$ cat src/rtl/udp_report_framer_pkg.sv
// ---------------------------------------------------------------------------
// udp_report_framer_pkg
// Shared constants for the UDP report egress path: frame opcodes (they mirror
// the ingress opcodes), field offsets of a 32-bit order/report word, and the
// framer FSM state encoding.
// ---------------------------------------------------------------------------
package udp_report_framer_pkg;

    // Frame opcodes (first three payload bytes, MSB first)
    localparam logic [23:0] OP_MARKET = 24'hA5B5C5;  // ingress market-order frame
    localparam logic [23:0] OP_DUMP   = 24'hF0E0D0;  // dump request / dump response
    localparam logic [23:0] OP_TRADE  = 24'hA0B0C0;  // trade-report frame

    // Report word layout: {price[31:16], is_buy[15], is_bot[14], qty[13:0]}
    localparam int PRICE_LSB  = 16;
    localparam int PRICE_W    = 16;
    localparam int IS_BUY_BIT = 15;
    localparam int IS_BOT_BIT = 14;
    localparam int QTY_LSB    = 0;
    localparam int QTY_W      = 14;

    typedef enum logic [1:0] {
        ST_IDLE    = 2'd0,
        ST_HDR     = 2'd1,
        ST_PAYLOAD = 2'd2
    } state_t;

endpackage

$ cat src/rtl/udp_report_framer_word_fifo.sv
// ---------------------------------------------------------------------------
// framer_word_fifo
// Synchronous first-word-fall-through FIFO for {is_dump, word} entries.
// Ports:
//   clk, rst          clock, synchronous active-high reset
//   i_push, i_data    write strobe / entry (ignored while full)
//   i_pop             read strobe (ignored while empty)
//   o_head            entry at the head, valid whenever !o_empty
//   o_count           number of stored entries
//   o_full, o_empty   status flags
// ---------------------------------------------------------------------------
module framer_word_fifo #(
    parameter int DEPTH = 32,   // power of two
    parameter int W     = 33
) (
    input  logic                     clk,
    input  logic                     rst,
    input  logic                     i_push,
    input  logic [W-1:0]             i_data,
    input  logic                     i_pop,
    output logic [W-1:0]             o_head,
    output logic [$clog2(DEPTH):0]   o_count,
    output logic                     o_full,
    output logic                     o_empty
);
    localparam int              AW       = $clog2(DEPTH);
    localparam int              CNTW     = AW + 1;
    localparam logic [CNTW-1:0] FULL_CNT = CNTW'(DEPTH);

    logic [W-1:0]    r_mem [DEPTH];
    logic [AW-1:0]   r_wr;
    logic [AW-1:0]   r_rd;
    logic [CNTW-1:0] r_count;
    logic            w_push;
    logic            w_pop;

    assign o_full  = (r_count == FULL_CNT);
    assign o_empty = (r_count == '0);
    assign o_count = r_count;
    assign o_head  = r_mem[r_rd];
    assign w_push  = i_push && !o_full;
    assign w_pop   = i_pop && !o_empty;

    // storage carries no reset; only pointers/count define contents
    always_ff @(posedge clk) begin
        if (w_push) r_mem[r_wr] <= i_data;
    end

    always_ff @(posedge clk) begin
        if (rst) begin
            r_wr    <= '0;
            r_rd    <= '0;
            r_count <= '0;
        end else begin
            if (w_push) r_wr <= r_wr + AW'(1);
            if (w_pop)  r_rd <= r_rd + AW'(1);
            case ({w_push, w_pop})
                2'b10:   r_count <= r_count + CNTW'(1);
                2'b01:   r_count <= r_count - CNTW'(1);
                default: r_count <= r_count;
            endcase
        end
    end

endmodule

$ cat src/rtl/udp_report_framer.sv
// ---------------------------------------------------------------------------
// udp_report_framer
// Buffers 32-bit report words and emits framed byte payloads:
//   opcode (3 bytes, MSB first) [+ seq hi, seq lo] then big-endian words,
//   tlast on the final byte. A frame holds words of a single kind only.
// Optional build macro FRAMER_SEQ_NUM_EN: header gains frames_sent[15:8],
// frames_sent[7:0] after the opcode.
// Ports:
//   clk_engine, rst_engine   clock, synchronous active-high reset
//   in_word/in_is_dump/in_valid/in_ready   report word input handshake
//   flush                    send everything buffered now
//   tx_tdata/tvalid/tready/tlast           byte stream to the UDP TX FIFO
//   busy                     FSM not idle
//   frames_sent              completed frames, wrapping
// ---------------------------------------------------------------------------
module udp_report_framer
    import udp_report_framer_pkg::*;
#(
    parameter int          MAX_WORDS    = 16,
    parameter int          FIFO_DEPTH   = 32,
    parameter int          IDLE_TIMEOUT = 256,
    parameter logic [23:0] OP_TRADE     = udp_report_framer_pkg::OP_TRADE,
    parameter logic [23:0] OP_DUMP      = udp_report_framer_pkg::OP_DUMP
) (
    input  logic        clk_engine,
    input  logic        rst_engine,
    input  logic [31:0] in_word,
    input  logic        in_is_dump,
    input  logic        in_valid,
    output logic        in_ready,
    input  logic        flush,
    output logic [7:0]  tx_tdata,
    output logic        tx_tvalid,
    input  logic        tx_tready,
    output logic        tx_tlast,
    output logic        busy,
    output logic [15:0] frames_sent
);
    localparam int CW = $clog2(FIFO_DEPTH) + 1;
    localparam int TW = $clog2(IDLE_TIMEOUT) + 1;
`ifdef FRAMER_SEQ_NUM_EN
    localparam logic [2:0] HDR_LAST = 3'd4;
`else
    localparam logic [2:0] HDR_LAST = 3'd2;
`endif
    localparam logic [CW-1:0] MAXW_C   = CW'(MAX_WORDS);
    localparam logic [7:0]    MAXW_F   = 8'(MAX_WORDS);
    localparam logic [TW-1:0] TMO_LAST = TW'(IDLE_TIMEOUT - 1);

    state_t        r_state, w_state_nxt;
    logic [7:0]    r_tdata, w_tdata_nxt;
    logic          r_tvalid, w_tvalid_nxt;
    logic          r_tlast, w_tlast_nxt;
    logic [2:0]    r_idx, w_idx_nxt;
    logic [31:0]   r_word, w_word_nxt;
    logic [7:0]    r_words, w_words_nxt;
    logic          r_kind, w_kind_nxt;
    logic          r_flush;
    logic [TW-1:0] r_timer;
    logic [15:0]   r_frames;

    logic          w_push, w_pop, w_full, w_empty, w_acc, w_tmo, w_start, w_done;
    logic [CW-1:0] w_count;
    logic [32:0]   w_head;

    framer_word_fifo #(.DEPTH(FIFO_DEPTH), .W(33)) u_fifo (
        .clk     (clk_engine),
        .rst     (rst_engine),
        .i_push  (in_valid),
        .i_data  ({in_is_dump, in_word}),
        .i_pop   (w_pop),
        .o_head  (w_head),
        .o_count (w_count),
        .o_full  (w_full),
        .o_empty (w_empty)
    );

    assign in_ready = !w_full;
    assign w_push   = in_valid && !w_full;
    assign w_acc    = r_tvalid && tx_tready;
    assign w_tmo    = (r_timer == TMO_LAST);
    assign w_start  = !w_empty && ((w_count >= MAXW_C) || r_flush || w_tmo);

    function automatic logic [7:0] hdr_byte(input logic kind, input logic [2:0] idx);
        logic [23:0] op;
        op = kind ? OP_DUMP : OP_TRADE;
        case (idx)
            3'd0:    hdr_byte = op[23:16];
            3'd1:    hdr_byte = op[15:8];
`ifdef FRAMER_SEQ_NUM_EN
            3'd3:    hdr_byte = r_frames[15:8];
            3'd4:    hdr_byte = r_frames[7:0];
`endif
            default: hdr_byte = op[7:0];
        endcase
    endfunction

    // Output byte register is reloaded only on an accept, so tdata/tlast hold
    // through stalls and tvalid never depends combinationally on tready.
    always_comb begin
        w_state_nxt  = r_state;
        w_tdata_nxt  = r_tdata;
        w_tvalid_nxt = r_tvalid;
        w_tlast_nxt  = r_tlast;
        w_idx_nxt    = r_idx;
        w_word_nxt   = r_word;
        w_words_nxt  = r_words;
        w_kind_nxt   = r_kind;
        w_pop        = 1'b0;
        w_done       = 1'b0;
        case (r_state)
            ST_IDLE: if (w_start) begin
                w_state_nxt  = ST_HDR;
                w_kind_nxt   = w_head[32];
                w_idx_nxt    = 3'd0;
                w_tdata_nxt  = hdr_byte(w_head[32], 3'd0);
                w_tvalid_nxt = 1'b1;
                w_tlast_nxt  = 1'b0;
            end
            ST_HDR: if (w_acc) begin
                if (r_idx == HDR_LAST) begin
                    w_pop       = 1'b1;
                    w_word_nxt  = w_head[31:0];
                    w_tdata_nxt = w_head[31:24];
                    w_idx_nxt   = 3'd0;
                    w_words_nxt = 8'd1;
                    w_state_nxt = ST_PAYLOAD;
                end else begin
                    w_idx_nxt   = r_idx + 3'd1;
                    w_tdata_nxt = hdr_byte(r_kind, r_idx + 3'd1);
                end
            end
            ST_PAYLOAD: if (w_acc) begin
                w_idx_nxt = r_idx + 3'd1;
                case (r_idx)
                    3'd0: w_tdata_nxt = r_word[23:16];
                    3'd1: w_tdata_nxt = r_word[15:8];
                    3'd2: begin
                        // decided on registered FIFO state: a word pushed
                        // this cycle cannot extend the frame
                        w_tdata_nxt = r_word[7:0];
                        w_tlast_nxt = (r_words == MAXW_F) || w_empty ||
                                      (w_head[32] != r_kind);
                    end
                    default: begin
                        if (r_tlast) begin
                            w_done       = 1'b1;
                            w_tvalid_nxt = 1'b0;
                            w_tlast_nxt  = 1'b0;
                            w_state_nxt  = ST_IDLE;
                        end else begin
                            w_pop       = 1'b1;
                            w_word_nxt  = w_head[31:0];
                            w_tdata_nxt = w_head[31:24];
                            w_idx_nxt   = 3'd0;
                            w_words_nxt = r_words + 8'd1;
                        end
                    end
                endcase
            end
            default: w_state_nxt = ST_IDLE;
        endcase
    end

    always_ff @(posedge clk_engine) begin
        if (rst_engine) begin
            r_state  <= ST_IDLE;
            r_tdata  <= '0;
            r_tvalid <= 1'b0;
            r_tlast  <= 1'b0;
            r_idx    <= '0;
            r_word   <= '0;
            r_words  <= '0;
            r_kind   <= 1'b0;
            r_flush  <= 1'b0;
            r_timer  <= '0;
            r_frames <= '0;
        end else begin
            r_state  <= w_state_nxt;
            r_tdata  <= w_tdata_nxt;
            r_tvalid <= w_tvalid_nxt;
            r_tlast  <= w_tlast_nxt;
            r_idx    <= w_idx_nxt;
            r_word   <= w_word_nxt;
            r_words  <= w_words_nxt;
            r_kind   <= w_kind_nxt;
            if (w_done) r_frames <= r_frames + 16'd1;
            // a flush with nothing buffered is dropped; otherwise it stays
            // pending across frames until the FIFO drains
            if (flush)
                r_flush <= !w_empty;
            else if (w_done && w_empty)
                r_flush <= 1'b0;
            if (r_state != ST_IDLE || w_empty || w_push)
                r_timer <= '0;
            else if (!w_tmo)
                r_timer <= r_timer + TW'(1);
        end
    end

    assign tx_tdata    = r_tdata;
    assign tx_tvalid   = r_tvalid;
    assign tx_tlast    = r_tlast;
    assign busy        = (r_state != ST_IDLE);
    assign frames_sent = r_frames;

endmodule

$ cat config.mk
export PLATFORM = asap7
export DESIGN_NAME = udp_report_framer
export DESIGN_NICKNAME = d
export VERILOG_FILES = /design/src/rtl/udp_report_framer_pkg.sv /design/src/rtl/udp_report_framer_word_fifo.sv /design/src/rtl/udp_report_framer.sv
export SDC_FILE = /design/constraint.sdc
export NUM_CORES = 1
export LEC_CHECK = 0
export ABC_AREA = 1
export BUFFER_PORTS_ARGS = -buffer_cell BUFx2_ASAP7_75t_R
export CAP_MARGIN = 5
export CELL_PAD_IN_SITES_DETAIL_PLACEMENT = 1
export CELL_PAD_IN_SITES_GLOBAL_PLACEMENT = 1
export CORE_AREA = 1 1 46.1 46.3
export CORNER = BC
export DETAILED_ROUTE_END_ITERATION = 7
export DIE_AREA = 0 0 47.1 47.3
export PLACE_DENSITY = 0.73
export SYNTH_ARGS = -nofsm -noshare
export SYNTH_HDL_FRONTEND = slang
export SYNTH_SLANG_ARGS = --single-unit
$ cat constraint.sdc
# times in ps, capacitances in fF
create_clock -name clk_engine -period 250 [get_ports clk_engine]
set_input_delay 12.5 -clock clk_engine [delete_from_list [all_inputs] [get_ports clk_engine]]
set_output_delay 12.5 -clock clk_engine [all_outputs]
set_load 2 [all_outputs]
Word-level counts from Yosys, hierarchy flattened
Memory sizes are Yosys's and may differ from the RTL's. A register that Yosys moved wholly into a read port is not among the register bits.
Index checks and enable logic that the tools add are counted.

word-level totals
  flip-flop bits (word level) = 90
  memory bits (writable) = 1,056
  input bits = 38
  output and inout port bits = 28
  memories kept = 1

memory list
  memory        depth  width  read ports  clocked after memory_dff  wr ports  RTL line                           RTL
  u_fifo.r_mem  32     33     1           1                         1         udp_report_framer_word_fifo.sv:30  logic [W-1:0] r_mem [DEPTH];

operators by class
  $add $sub $neg = 8
  magnitude comparators = 1
  equal/unequal tests = 20
  mux-type cells = 62
  reductions and logical operators = 33

operator list
  operator               count
  $mux 24                5
  $mux 8                 10
  $pmux 24 s2            1
  $pmux 8 s3             2
  $mux 23                2
  $pmux 8 s2             2
  $mux 1                 19
  $mux 3                 6
  $add 16x1->16 const B  1
  $ne 2x2->1 const B     8
  $mux 2                 6
  $pmux 6 s2             1
  $reduce_and 6->1       2
  $add 5x1->5 const B    2
  $mux 5                 2
  $reduce_and 5->1       2
  $reduce_bool 2->1      5
  $add 9x1->9 const B    1
  $eq 9x8->1 const B     1
  $pmux 3 s3             1
  $add 8x1->8 const B    1
  $eq 8x5->1 const B     1
  $pmux 1 s2             4
  $reduce_and 4->1       2
  22 further kinds       37

Depth between registers and ports, before layout
Gate-level depths: netlist (run 1).

  depth after elaboration = 8
  mapped depth = 14
  gate-level depth less buffers = 13

Cells and area by module
A second synthesis (run 1) with hierarchy kept.

second synthesis, totals
  cells, all modules = 5,933
  area, all modules = 774.081 um^2

modules (own cells, without submodules)
  module             times used  cells each  area each (um^2)  sequential area each (um^2)
  framer_word_fifo   1           5,446       713.589           314.053
  udp_report_framer  1           487         60.492            21.578

Worst setup path before layout (run 1)
No wires, ideal clock.

  path kind = register -> register
  start point = reg r_state[0]
  end point = reg u_fifo.r_count[4] (netlist: u_fifo.o_count[4])
  library setup time = 15.2 ps
  arrival = 230.5 ps
  path slack = 4.2 ps
  stages on the path, launching flop included = 13
  path buffers = 1
  period minus slack after synthesis = 245.8 ps
  path through = DFFHQNx1 -> INVx2 -> NOR2x2 -> INVx3 -> NAND2x1 -> AOI21x1 -> BUFx6f -> NAND2x2 -> NAND2x1 -> NAND2x2 -> INVx2 -> AO21x1 -> AOI21x1

on the way
  longest elaborated chain between the ends = 5
  elaborated cells on any way between the ends = 8
  those cells by class = 4 x eq/ne; 2 x mux; 2 x reduce/logical

ends and longest elaborated chain
  what                                             RTL line                           RTL
  from (decl)                                      udp_report_framer.sv:50            state_t r_state, w_state_nxt;
  from (signal assigned)                           udp_report_framer.sv:179           r_state <= w_state_nxt;
  $eq 2x2->1 or $eq 2x1->1 (tied branches)         udp_report_framer.sv:111           case (r_state)
  $pmux 1 s2 (*)                                   udp_report_framer.sv:111
  $logic_and 1x1->1 (*)                            udp_report_framer_word_fifo.sv:42  assign w_pop = i_pop && !o_empty;
  $eq 2x1->1 or $eq 2x2->1 (tied branches)         udp_report_framer_word_fifo.sv:57  case ({w_push, w_pop})
  $pmux 6 s2 or $reduce_bool 2->1 (tied branches)  --
  to (signal assigned)                             udp_report_framer_word_fifo.sv:58  2'b10: r_count <= r_count + CNTW'(1);
  to (signal assigned)                             udp_report_framer_word_fifo.sv:59  2'b01: r_count <= r_count - CNTW'(1);
  to (signal assigned)                             udp_report_framer_word_fifo.sv:60  default: r_count <= r_count;
  to (decl)                                        udp_report_framer_word_fifo.sv:33  logic [CNTW-1:0] r_count;

Every way passes the cells marked *; elsewhere a longest branch is shown, timed or not.
A chain may end at the register's enable or synchronous reset.

==> results summary, run 1 <==
The run finished, with violations left. The checks that failed: negative setup slack. The clock tree from TritonCTS is built. The TritonCTS sink count is 1151. For this block, the via count after detailed routing is 62000. The sequential cell area fraction in the yosys report came out at 41.6%. Dividing the detail-routed wire length by the instance count gives 3.45 µm. The final critical-path required period is 285 ps. The end-of-flow core utilization is 45.0%.

The maximum single-stage delay on the critical path came out at 60 ps. 66 I/O pins were placed. The worst path setup slack after routing came out at -34.7 ps. The critical path start-end classification is register to register.

The number of storage elements in the synthesis netlist is 1151. The register area came out at ~340 µm². Entering global routing, the biggest net connects 44 pins. Dividing the detail-routed via count by the number of cells gives roughly 8.6. The maximum VDD drop came out at 9100 µV.

The vertical die dimension came out at ~47 µm. The number of iterations in the first detailed-routing pass is 5. Traced cell by cell, the critical path runs through INVx6 -> BUFx6f -> BUFx6f -> AO21x1 -> OAI22x1 -> OA21x2 -> OA21x2 -> NOR2x1 -> AO21x2 -> AOI21x1. The total number of placement rows came out at 167. The static leakage came out at ~760 nW.

The clock passes through at most 3 buffers. The all-layer global routing usage came out at 12.2%. The power per unit of standard cell area came out at 18000 mW/mm².

After synthesis, the netlist uses 40 different library cells. Along the worst path, the maximum fanout reaches 24. The headroom to the max-slew limit is 59.4%. Overall power consumption after layout is estimated at 16.4 mW. After layout, the worst path uses 114% of the clock period. The area of the core is 0.00203 mm². The cell sitting at the root of the clock tree is a BUFx16f_ASAP7_75t_R. The net count after synthesis came out at 6516.

The required arrival time at the worst endpoint is 313 ps. The arrival time at the worst endpoint is 347 ps. The starting density of the core is 39.8%. The clock latency on the worst-skew pair is 86 ps. The number of fill cells in the layout came out at 12400. Leaving out fill and tap cells, the most frequent cell in the layout is AO21x1_ASAP7_75t_R. For this design, the slowest cell found on the critical path is DFFHQNx3_ASAP7_75t_R. The fraction of final layout cells sized beyond drive strength 1 is 34.0%. The total wire length after detailed routing is 24900 µm. The post-detailed-route DRC marker count came out at 0. The number of failing hold endpoints at the final stage is 0. The first global-routing pass estimated 33500 µm of wire. In this run, CTS created clock tree buffers numbering roughly 60. The achievable frequency came out at 3.51 GHz. Wire segments on M3 add up to about 12000 µm in the final route. The layout overhead on the synthesized area is 13.2%. In the layout the commonest cells are AO21x1_ASAP7_75t_R (1147), DFFHQNx1_ASAP7_75t_R (1146), OA21x2_ASAP7_75t_R (1003). Setup violations remaining at the end of the flow were counted as ~430. Synthesis produced a netlist whose cell count is around 6500. The number of warnings reported in the yosys synthesis log came out at 1. The detailed router put a total of 9310 µm of wire on M2. The worst hold path class is input port to register. The final estimated routing congestion in global placement came out at 0.578. The total instance count after detailed placement is 6776. The final worst clock skew is 14.8 ps. The number of antenna cells inserted is 0. The max-capacitance violation count came out at 0. The number of DRC markers in iteration 0 is approximately 960. The origin of the worst min-delay path is in_word[15]. The worst-case hold slack came out at between 8 and 9 ps. The dominant delay contributor by cell family on the critical path is compound AO/OA/AOI/OAI gates. The number of buffers and inverters on the critical path is 3.

Once detail routing completed, the nets flagged for antenna violations numbered 0. The transition time of the tightest slew-check pin is between 100 and 150 ps. The global-route congestion overflow total is 0. The worst setup path is captured at a register.

The mean post-synth cell area is approximately 0.12 µm². Setup repair after global routing could not meet its margin everywhere. The number of pins exceeding their max-slew limit in the final report is 0. The via count of the first global-routing pass came out at 53700. The die extent in x is roughly 47 µm. The detailed-routed wire length on M4 came out at 2750 µm. The detailed placer's ending HPWL is 14900 µm. After the flow finishes, the layout carries non-filler instances totaling 7229.

The post-placement worst setup slack is -19.3 ps. The total of buffers placed on input and output ports is 65. The area used by multi-input combinational logic is 412 µm². The die outline area is 0.00223 mm². The number of nets in the layout is slightly below 7000. After clock tree synthesis, the clock-pin slew on the worst setup and hold paths is 29 ps. The synthesized netlist occupies a cell area of 808 µm². The H-tree generated during clock tree synthesis spans 2 levels.

The kind of launch point of the worst setup path is a register.
state kept, by name, indices dropped and copies added, names as in the netlist, named ones only:
name / cells
u_fifo.r_mem: 1056
r_flush: 1
r_words: 8
u_fifo.r_wr: 5
tx_tlast: 1
r_word: 24
r_kind: 1
r_state: 2
tx_tdata: 8
r_timer: 9
u_fifo.o_count: 6
tx_tvalid: 1
frames_sent: 16
u_fifo.r_rd: 5
r_idx: 3
routing by layer:
metal	vias up	GRT usage (%)	share of wire, %
M3	3793	26.2	50
M2	35900	29.2	37
M5	2	1.33	1.7
M7	-	0	0
M6	2	0	0
M1	22100	-	-
M4	284	1.95	11
path summary, 6_finish.rpt:
path	to	slack (ps)	depth (start not counted)
setup reg to reg	r_word[2]	-35	10
hold / removal	u_fifo.r_mem[21][15]	9	7
setup / recovery	r_word[2]	-35	10
hold reg to reg	r_words[1]	42	1
final cells by class:
cell class              count  share of cell area, %
multi-input cells        4240                   45.1
clock buffers             101                   3.71
repair inverters            1                0.00957
clock inverters             8                  0.115
flip-flops and latches   1151                   36.7
repair buffers            834                   10.7
inverters                 476                   2.33
well taps                 418                   1.33
logic make-up after synthesis:
family,Yosys count,share of synthesized area [%]
AOI/OAI and AO/OA,2536,31.0
and+or+nand+nor,1691,18.7
DFF,1151,41.6
buffers and inverters,1088,8.49
xor gates and xnor gates,10,0.204
adders and majority gates,1,0.0253
metrics by stage:
| step | area (µm²) | TNS (ps) |
|---|---|---|
| after global routing | 914 | -6314 |
| after detailed placement | 828 | -1725 |
| final | 914 | -2792 |
| after floorplan | 808 | 0 |
| after CTS | 884 | -234 |
| after global placement | 828 | -1958 |
power breakdown:
group          total, mW  switching [mW]  internal (mW)
sequential          7.72           0.241           7.48
combinational       2.02            1.01           1.01
clock               6.67            2.62           4.05
total               16.4            3.87           12.5
synthesized netlist by cell type:
master | count | area, µm²
NAND2x2_ASAP7_75t_R | 22 | 3.21
NOR2x2_ASAP7_75t_R | 8 | 1.17
BUFx6f_ASAP7_75t_R | 20 | 2.92
AND4x1_ASAP7_75t_R | 5 | 0.510
AO221x1_ASAP7_75t_R | 4 | 0.583
AND3x2_ASAP7_75t_R | 1 | 0.102
NAND2x1_ASAP7_75t_R | 802 | 70.2
AND2x2_ASAP7_75t_R | 148 | 12.9
OR5x1_ASAP7_75t_R | 1 | 0.117
OR2x2_ASAP7_75t_R | 4 | 0.350
NOR2x1_ASAP7_75t_R | 239 | 20.9
NOR3x1_ASAP7_75t_R | 3 | 0.481
OA211x2_ASAP7_75t_R | 7 | 0.816
OA21x2_ASAP7_75t_R | 1003 | 102
OAI21x1_ASAP7_75t_R | 155 | 18.1
INVx3_ASAP7_75t_R | 3 | 0.219
AOI21x1_ASAP7_75t_R | 117 | 13.6
AO21x1_ASAP7_75t_R | 1159 | 101
NAND3x1_ASAP7_75t_R | 7 | 1.12
INVx4_ASAP7_75t_R | 1 | 0.0875
XOR2x1_ASAP7_75t_R | 3 | 0.525
FAx1_ASAP7_75t_R | 1 | 0.204
AND2x4_ASAP7_75t_R | 1 | 0.146
AOI22x1_ASAP7_75t_R | 2 | 0.292
AND3x4_ASAP7_75t_R | 3 | 0.612
NAND3x2_ASAP7_75t_R | 1 | 0.292
AND3x1_ASAP7_75t_R | 438 | 38.3
AOI211x1_ASAP7_75t_R | 2 | 0.350
AND5x1_ASAP7_75t_R | 2 | 0.233
INVx1_ASAP7_75t_R | 467 | 20.4
BUFx3_ASAP7_75t_R | 75 | 6.56
BUFx2_ASAP7_75t_R | 508 | 37.0
XOR2x2_ASAP7_75t_R | 7 | 1.12
OAI22x1_ASAP7_75t_R | 87 | 12.7
BUFx5_ASAP7_75t_R | 2 | 0.233
OR3x1_ASAP7_75t_R | 1 | 0.0875
DFFHQNx1_ASAP7_75t_R | 1151 | 336
INVx2_ASAP7_75t_R | 5 | 0.292
BUFx4f_ASAP7_75t_R | 7 | 0.816
OR4x1_ASAP7_75t_R | 5 | 0.510
what timing repair did:
| item | in CTS | in global routing |
|---|---|---|
| pin swaps | 10 | 61 |
| setup endpoints to repair | 515 | 477 |
| gates cloned | 13 | 63 |
| setup buffers | 16 | 91 |
| hold buffers | 170 | 0 |
| resized for setup | 94 | 285 |
| endpoints found under the hold margin | 1150 | 0 |
worst register-to-register path, delay by kind of cell, from the launching register on:
family	cells	stage delay [ps]
AO/OA/AOI/OAI	6	93
buffers and inverters	3	106
flip-flops	1	60
AND/OR/NAND/NOR	1	9
(Power assumes the default switching activity.)
==> inputs of run 2 (changes only) <==
RECOVER_POWER = 100   (was not set)
SLEW_MARGIN = 0   (was not set)
==> run 2 against run 1 <==
  * The flow still finishes with violations (negative setup slack)
  * Utilization is essentially flat
  * Die area is the same
  * Wire length is essentially flat
==> results summary, run 2 (synthesis results as in run 1) <==
The worst path setup slack after routing came out at -34.3 ps. Entering global routing, the biggest net connects 44 pins. The ratio of routed vias to standard cells is 8.57. For this configuration, the core starts out at a cell density of 39.8%. The TritonCTS sink count came out at approximately 1200. At the end of the flow, the number of nets in the layout was ~6800. The number of pins exceeding their max-slew limit in the final report was 0. Clock latency on the worst-skew pair, taken at its later pin, is about 86 ps.

The per-cell routed wire length is ~3.4 µm. The floorplan step set the die height to 47.3 µm. The total power is 16.4 mW. After global routing the overflow that remains totals 0.

The final critical-path required period is 284 ps. VDD sags by at most 9100 µV. The worst setup path is captured at a register. Wire segments on M3 add up to 12400 µm in the final route. The total number of placement rows came out at roughly 170. The count of vias placed by the detailed router is 62000.

Timing would allow up to 3.52 GHz. The final clock period utilization by the worst path came out at 114%. From left edge to right edge, the die measures 47.1 µm.

For this block, wires on M2 add up to 9300 µm. The number of failing hold endpoints at the final stage is 0. The root cell of the clock tree is BUFx16f_ASAP7_75t_R. After legalization and detailed placement, the total HPWL measured ~15000 µm.

Setup repair after global routing could not meet its margin everywhere. The number of levels in the clock H-tree is 2. In this run, CTS created clock tree buffers numbering 59. The total wire length after detailed routing came out at 24900 µm.

The fraction of final layout cells sized beyond drive strength 1 is roughly a third. The die outline area is between 0.002 and 0.0025 mm². The detailed-routed wire length on M4 is between 2000 and 3000 µm. STA classifies the critical path startpoint as a register.

The global-route wire length before repair is around 33000 µm. From synthesis to final layout, the design area changed by 13.2%. For this design the static power due to leakage is about 760 nW. The max-capacitance violation count came out at 0. u_fifo.r_mem holds more flip-flops than any other register. The maximum fanout along the worst path is 24. The worst hold path class is input port to register. The area of the core came out at 0.00203 mm². Global routing used 12.2% of the available tracks. The post-route non-filler standard cell count is 7229.

The longest clock path from root to sink contains 3 buffers. After detailed routing, the number of remaining DRC violations is 0. The via count of the first global-routing pass is 53700.

Leaving out fill and tap cells, the most frequent cells in the layout are AO21x1_ASAP7_75t_R (1147), DFFHQNx1_ASAP7_75t_R (1146), OA21x2_ASAP7_75t_R (1003). The power per unit of standard cell area is 18000 mW/mm². The arrival time at the worst endpoint came out at ~350 ps. At the worst endpoint, the required time is 312 ps.

The run finished, with violations left. The detailed router finished its first iteration with 946 violations. The clock tree from TritonCTS is built. The flip-flop count of the largest register after layout came out at 1056.

The setup-violating endpoint count in the final report came out at 417. The headroom to the max-slew limit came out at 59.4%. Cells fill 45.0% of the core in the end. The I/O pin count came out at 66. The setup slack of the worst register-to-register path is -34 ps. Including well taps, the total number of placed cells is slightly below 7000. The first TritonRoute pass finished after 5 iterations. The clock transition at the registers of the reported paths came out at 29 ps. The final worst clock skew came out at 14.6 ps. The transition time of the tightest slew-check pin came out at 130 ps. The setup path with the least slack is of type register to register. The total of buffers placed on input and output ports is 65. The number of antenna cells inserted came out at 0. Routability-driven placement finished with a final weighted congestion of between 0.5 and 0.6. The number of nets still failing antenna checks after routing is 0.

The final reports fail on negative setup slack. The library cell used most frequently in the layout, excluding fill and tap cells, is AO21x1_ASAP7_75t_R.
run 2: timing repair:
item,4_1_cts,5_1_grt
gates resized for setup,94,285
endpoints found under the hold margin,1150,0
hold buffers,170,0
gates cloned,13,63
endpoints found under the setup margin,515,477
pin swaps,10,61
setup buffers,16,91
run 2: worst paths after layout:
| check | from | endpoint | depth (start not counted) |
|---|---|---|---|
| worst max-delay path | register | r_word[2] | 10 |
| worst min-delay path | in_word[15] | u_fifo.r_mem[21][15] | 7 |
| worst max register to register | register | r_word[2] | 10 |
| worst min register to register | r_words[1] | r_words[1] | 1 |
run 2: cell type report:
| class | instances | area (µm²) |
|---|---|---|
| tap | 418 | 12.2 |
| fill | 12400 | 1120 |
| multi-input combinational | 4240 | 412 |
| inverter | 476 | 21.3 |
| timing repair inverter | 1 | 0.0875 |
| sequential | 1151 | 336 |
| clock buffer | 101 | 33.9 |
| clock inverter | 8 | 1.05 |
| timing repair buffer | 834 | 97.7 |
run 2: through the flow:
stage                     hold WS (ps)  setup WS (ps)  TNS [ps]  instance area (µm²)
after CTS                        0.492          -11.3      -234                  884
after global routing              4.51          -32.6     -6165                  914
after global placement            37.4          -19.4     -1958                  828
after floorplan                   18.1           4.23         0                  808
final                             8.69          -34.3     -2692                  914
after detailed placement          37.4          -19.3     -1725                  828
run 2: power breakdown:
part | switching (mW) | total (mW) | leakage, nW | internal [mW]
sequential | 0.241 | 7.72 | 165 | 7.48
combinational | 1.01 | 2.02 | 556 | 1.01
clock | 2.62 | 6.67 | 35.2 | 4.05
run 2: critical path, cell delays in order, from the launching register on:
cell and delay (ps):
DFFHQNx3_ASAP7_75t_R 60, INVx6_ASAP7_75t_R 22, BUFx6f_ASAP7_75t_R 29, BUFx6f_ASAP7_75t_R 23, AO21x1_ASAP7_75t_R 17, OAI22x1_ASAP7_75t_R 10
OA21x2_ASAP7_75t_R 18, OA21x2_ASAP7_75t_R 16, NOR2x1_ASAP7_75t_R 9, AO21x2_ASAP7_75t_R 21, AOI21x1_ASAP7_75t_R 10
run 2: routing by layer:
| metal | GRT usage [%] | part of all wire [%] | vias to the layer above |
|---|---|---|---|
| M7 | 0 | 0 | - |
| M6 | 0 | 0 | 2 |
| M5 | 1.33 | 1.7 | 2 |
| M4 | 1.95 | 11 | 292 |
| M3 | 26.2 | 50 | 3769 |
| M2 | 29.2 | 37 | 35800 |
| M1 | - | - | 22100 |
==> inputs of run 3 (changes only) <==
ABC_AREA = 0   (was 1)
CORE_AREA = 1 1 45.3 45.5   (was 1 1 46.1 46.3)
DIE_AREA = 0 0 46.3 46.5   (was 0 0 47.1 47.3)
==> run 3 against run 2 <==
  * The flow still finishes with violations (negative setup slack)
  * Utilization is 0.69 points higher
  * Via count is 6.1% lower
  * Critical endpoint is now r_word[7]
  * Global-route usage is 0.52 points lower
  * Largest power group unchanged
  * Wire length is 9.0% lower
==> results summary, run 3 <==
The flow ran to the end, but the final reports show violations. The final reports fail on negative setup slack. Counting tap cells, the placed design contains a total of 6660 instances. The required arrival time at the worst endpoint is 320 ps. The worst hold path class is input port to register. The register with the most flip-flops in the layout has approximately 1100 of them.

The number of fill cells in the layout is around 12000. The root cell of the clock tree is BUFx16f_ASAP7_75t_R. AO21x1_ASAP7_75t_R is the most common cell in the netlist. The achievable frequency came out at 3.49 GHz. The die outline area came out at approximately 0.0022 mm².

The headroom to the max-slew limit is around 58%. For the final routed database, the setup TNS stands at -4109 ps. Counting flops per register, the top entry is u_fifo.r_mem. Compared with the post-synthesis result, the final layout area differs by 14.8%. The buffer depth of the longest clock path is 3. The M4 layer usage reported by global route is 1.96%. Summing the areas of all compound-gate instances in the mapped netlist gives 23.0% of the synthesized area. The cell area that synthesis handed to floorplanning was 780 µm².

The TritonCTS buffer count is 60. The number of failing hold endpoints at the final stage is 0. The number of iterations in the first detailed-routing pass is 4. STA classifies the critical path endpoint as a register. The worst-case hold slack is roughly 7.9 ps. The global-route congestion overflow total came out at 0.

The area share of and/or/nand/nor cells after synthesis is 24.7%. The worst path setup slack after routing came out at -36.9 ps. Setup repair after global routing could not meet its margin everywhere. The ratio of routed vias to standard cells came out at 8.22. The number of nets in the synthesized netlist is about 6400.

The number of antenna diodes in the final layout is 0. The maximum fanout along the worst path is 11. The worst setup path is launched from a register. The die extent in x is roughly 46 µm. In this run the biggest area consumer among cell types represents a little over two fifths of the synthesized area.

The clock tree from TritonCTS is built. The number of DRC markers in iteration 0 came out at 1557. The detailed placer's ending HPWL is about 14000 µm.

The worst-path cell with the longest stage delay is DFFHQNx3_ASAP7_75t_R. In this run the static leakage power is slightly below 700 nW. In this design, the largest share of critical-path delay is due to compound AO/OA/AOI/OAI gates. The sequential cell area fraction in the yosys report is 43.0%.

The end-of-flow core utilization is 45.7%. The number of nets in the layout came out at around 6700. The I/O pin count came out at 66. The via count of the first global-routing pass is 51400. Once the floorplan was initialized, standard cells occupied between 30% and 40% of the core. In this run, distinct cell masters in the synthesized netlist total 39.

For this run, design rule violations remaining after detail routing come to 0. Averaged over all synthesized cells, the footprint is 0.123 µm². The power per unit of standard cell area came out at 18600 mW/mm². Traced cell by cell, the critical path runs through BUFx12f -> BUFx12f -> BUFx6f -> OA211x2 -> OR3x1 -> AO21x1 -> AND3x1 -> OR3x1 -> OA211x2. The post-placement worst setup slack came out at -30.5 ps. The register area came out at 336 µm². The number of pins exceeding their max-slew limit in the final report is 0. The total number of placement rows came out at 164. After clock tree synthesis, the clock-pin slew on the worst setup and hold paths is 17 ps. The final critical path takes up 115% of the cycle. Across the routed clock network, the largest skew measured is 14.3 ps. Setup violations remaining at the end of the flow were counted as 595.

The number of buffers and inverters on the critical path is 3. Of the total synthesized cell area, the portion taken by full adders, half adders and majority gates is 0.0262%. The cell type with the largest total area after synthesis is DFFHQNx1_ASAP7_75t_R. The area used by multi-input combinational logic is between 300 and 400 µm². For this run, the number of Yosys warnings is 1. The dominant combinational cell family by area after synthesis is simple AND/OR/NAND/NOR gates. The total power is 16.7 mW. The fraction of M3 tracks used by global routing is about a quarter. The all-layer global routing usage came out at about an eighth. In this run the most critical hold path is launched from in_valid. The placed instance area is 802 µm². The TritonCTS sink count is around 1200.

The most used flip-flop cell after synthesis is DFFHQNx1_ASAP7_75t_R. The fraction of final layout cells sized beyond drive strength 1 is 26.1%. The total wire length after detailed routing came out at ~23000 µm. The per-cell routed wire length is 3.20 µm. The clock latency on the worst-skew pair came out at 80 ps. The tool flagged a number of max-cap violations equal to 0.

Sorting the synthesized cells by area gives the leading types as DFFHQNx1_ASAP7_75t_R (43%), AO21x1_ASAP7_75t_R (13%), NOR2x1_ASAP7_75t_R (12%), OA211x2_ASAP7_75t_R (8.0%), NAND2x1_ASAP7_75t_R (6.7%). The number of nets still failing antenna checks after routing came out at 0. The final critical-path required period is 287 ps. IR analysis of the VDD net gives a maximum drop of 10600 µV. The global-route wire length before repair is 31200 µm. The final design area excluding fillers came out at between 800 and 900 µm². The final estimated routing congestion in global placement came out at 0.583. The global-route track usage on M2 came out at 28.8%. At the worst endpoint, the arrival time is 357 ps.

The transition time of the tightest slew-check pin came out at about 140 ps. The vertical die dimension came out at 46.5 µm. The area of the core came out at 0.00196 mm². The share of synthesized registers carrying an async set or reset is 0%. The post-route non-filler standard cell count came out at 7081. In the synthesized netlist, the cells that appear most often are AO21x1_ASAP7_75t_R (1194), DFFHQNx1_ASAP7_75t_R (1151), NOR2x1_ASAP7_75t_R (1072). The layer flagged by global routing as most heavily used is M2. The final route contains approximately 58000 vias. Of the total synthesized cell area, the portion taken by XOR and XNOR cells is 0.415%.

The number of levels in the clock H-tree came out at 2. Leaving out fill and tap cells, the most frequent cells in the layout are AO21x1_ASAP7_75t_R (1193), DFFHQNx1_ASAP7_75t_R (1145), NOR2x1_ASAP7_75t_R (946). Counting every instance in the synthesized netlist gives 6341. The number of storage elements in the synthesis netlist is 1151.

The critical path start-end classification is register to register. The maximum single-stage delay on the critical path is 60 ps. The total of buffers placed on input and output ports is 65. The most common cell after layout, fill and taps aside is AO21x1_ASAP7_75t_R. Entering global routing, the biggest net connects 47 pins.
==> run 3: cell type report <==
cell class,count,area share [%]
Clock buffer,93,3.67
Tap cell,411,1.34
Inverter,576,2.84
Clock inverter,18,0.311
Timing Repair Buffer,791,11.3
Sequential cell,1151,37.5
Multi-Input combinational cell,4041,43.1
==> run 3: final timing paths <==
kind	slack, ps	to	depth (start not counted)
worst max-delay path	-37	r_word[7]	9
worst min-delay path	8	u_fifo.r_wr[1]	7
worst max register to register	-37	r_word[7]	9
worst min register to register	37	r_timer[6]	1
==> run 3: worst reg2reg max path: cells and delay by family (launching register included) <==
family,cells,stage delay (ps)
simple gates,3,60
compound gates,3,72
flops,1,60
buf+inv,3,86
==> run 3: timing repair <==
item / 4_1_cts / 5_1_grt
gates cloned: 24 / 47
setup buffers: 41 / 72
pin swaps: 50 / 87
endpoints found under the hold margin: 1103 / 0
gates resized for setup: 274 / 293
endpoints found under the setup margin: 321 / 560
hold buffers: 132 / 0
==> run 3: metal layers <==
metal | up-vias | share of wire (%) | wire length (µm)
M1 | 21400 | - | -
M2 | 33300 | 39 | 8730
M3 | 3295 | 49 | 11200
M4 | 227 | 11 | 2380
M5 | 7 | 1.5 | 330
M6 | 0 | 0.044 | 10
M7 | - | 0 | 0
==> run 3: kinds of logic (layout without fill, tap and decap cells) <==
group                    count (synthesis)  after routing
AO/OA/AOI/OAI                         1831           1831
AND/OR/NAND/NOR                       2188           2189
adder cells (fa/ha/maj)                  1              1
XOR/XNOR                                20             20
buffers and inverters                 1150           1478
flip-flops                            1151           1151
==> run 3: report_power, final <==
part	internal, mW	leakage (nW)	switching (mW)
Clock	3.99	35.2	2.66
Combinational	1.06	504	0.766
Sequential	7.76	152	0.417
Total	12.8	691	3.85
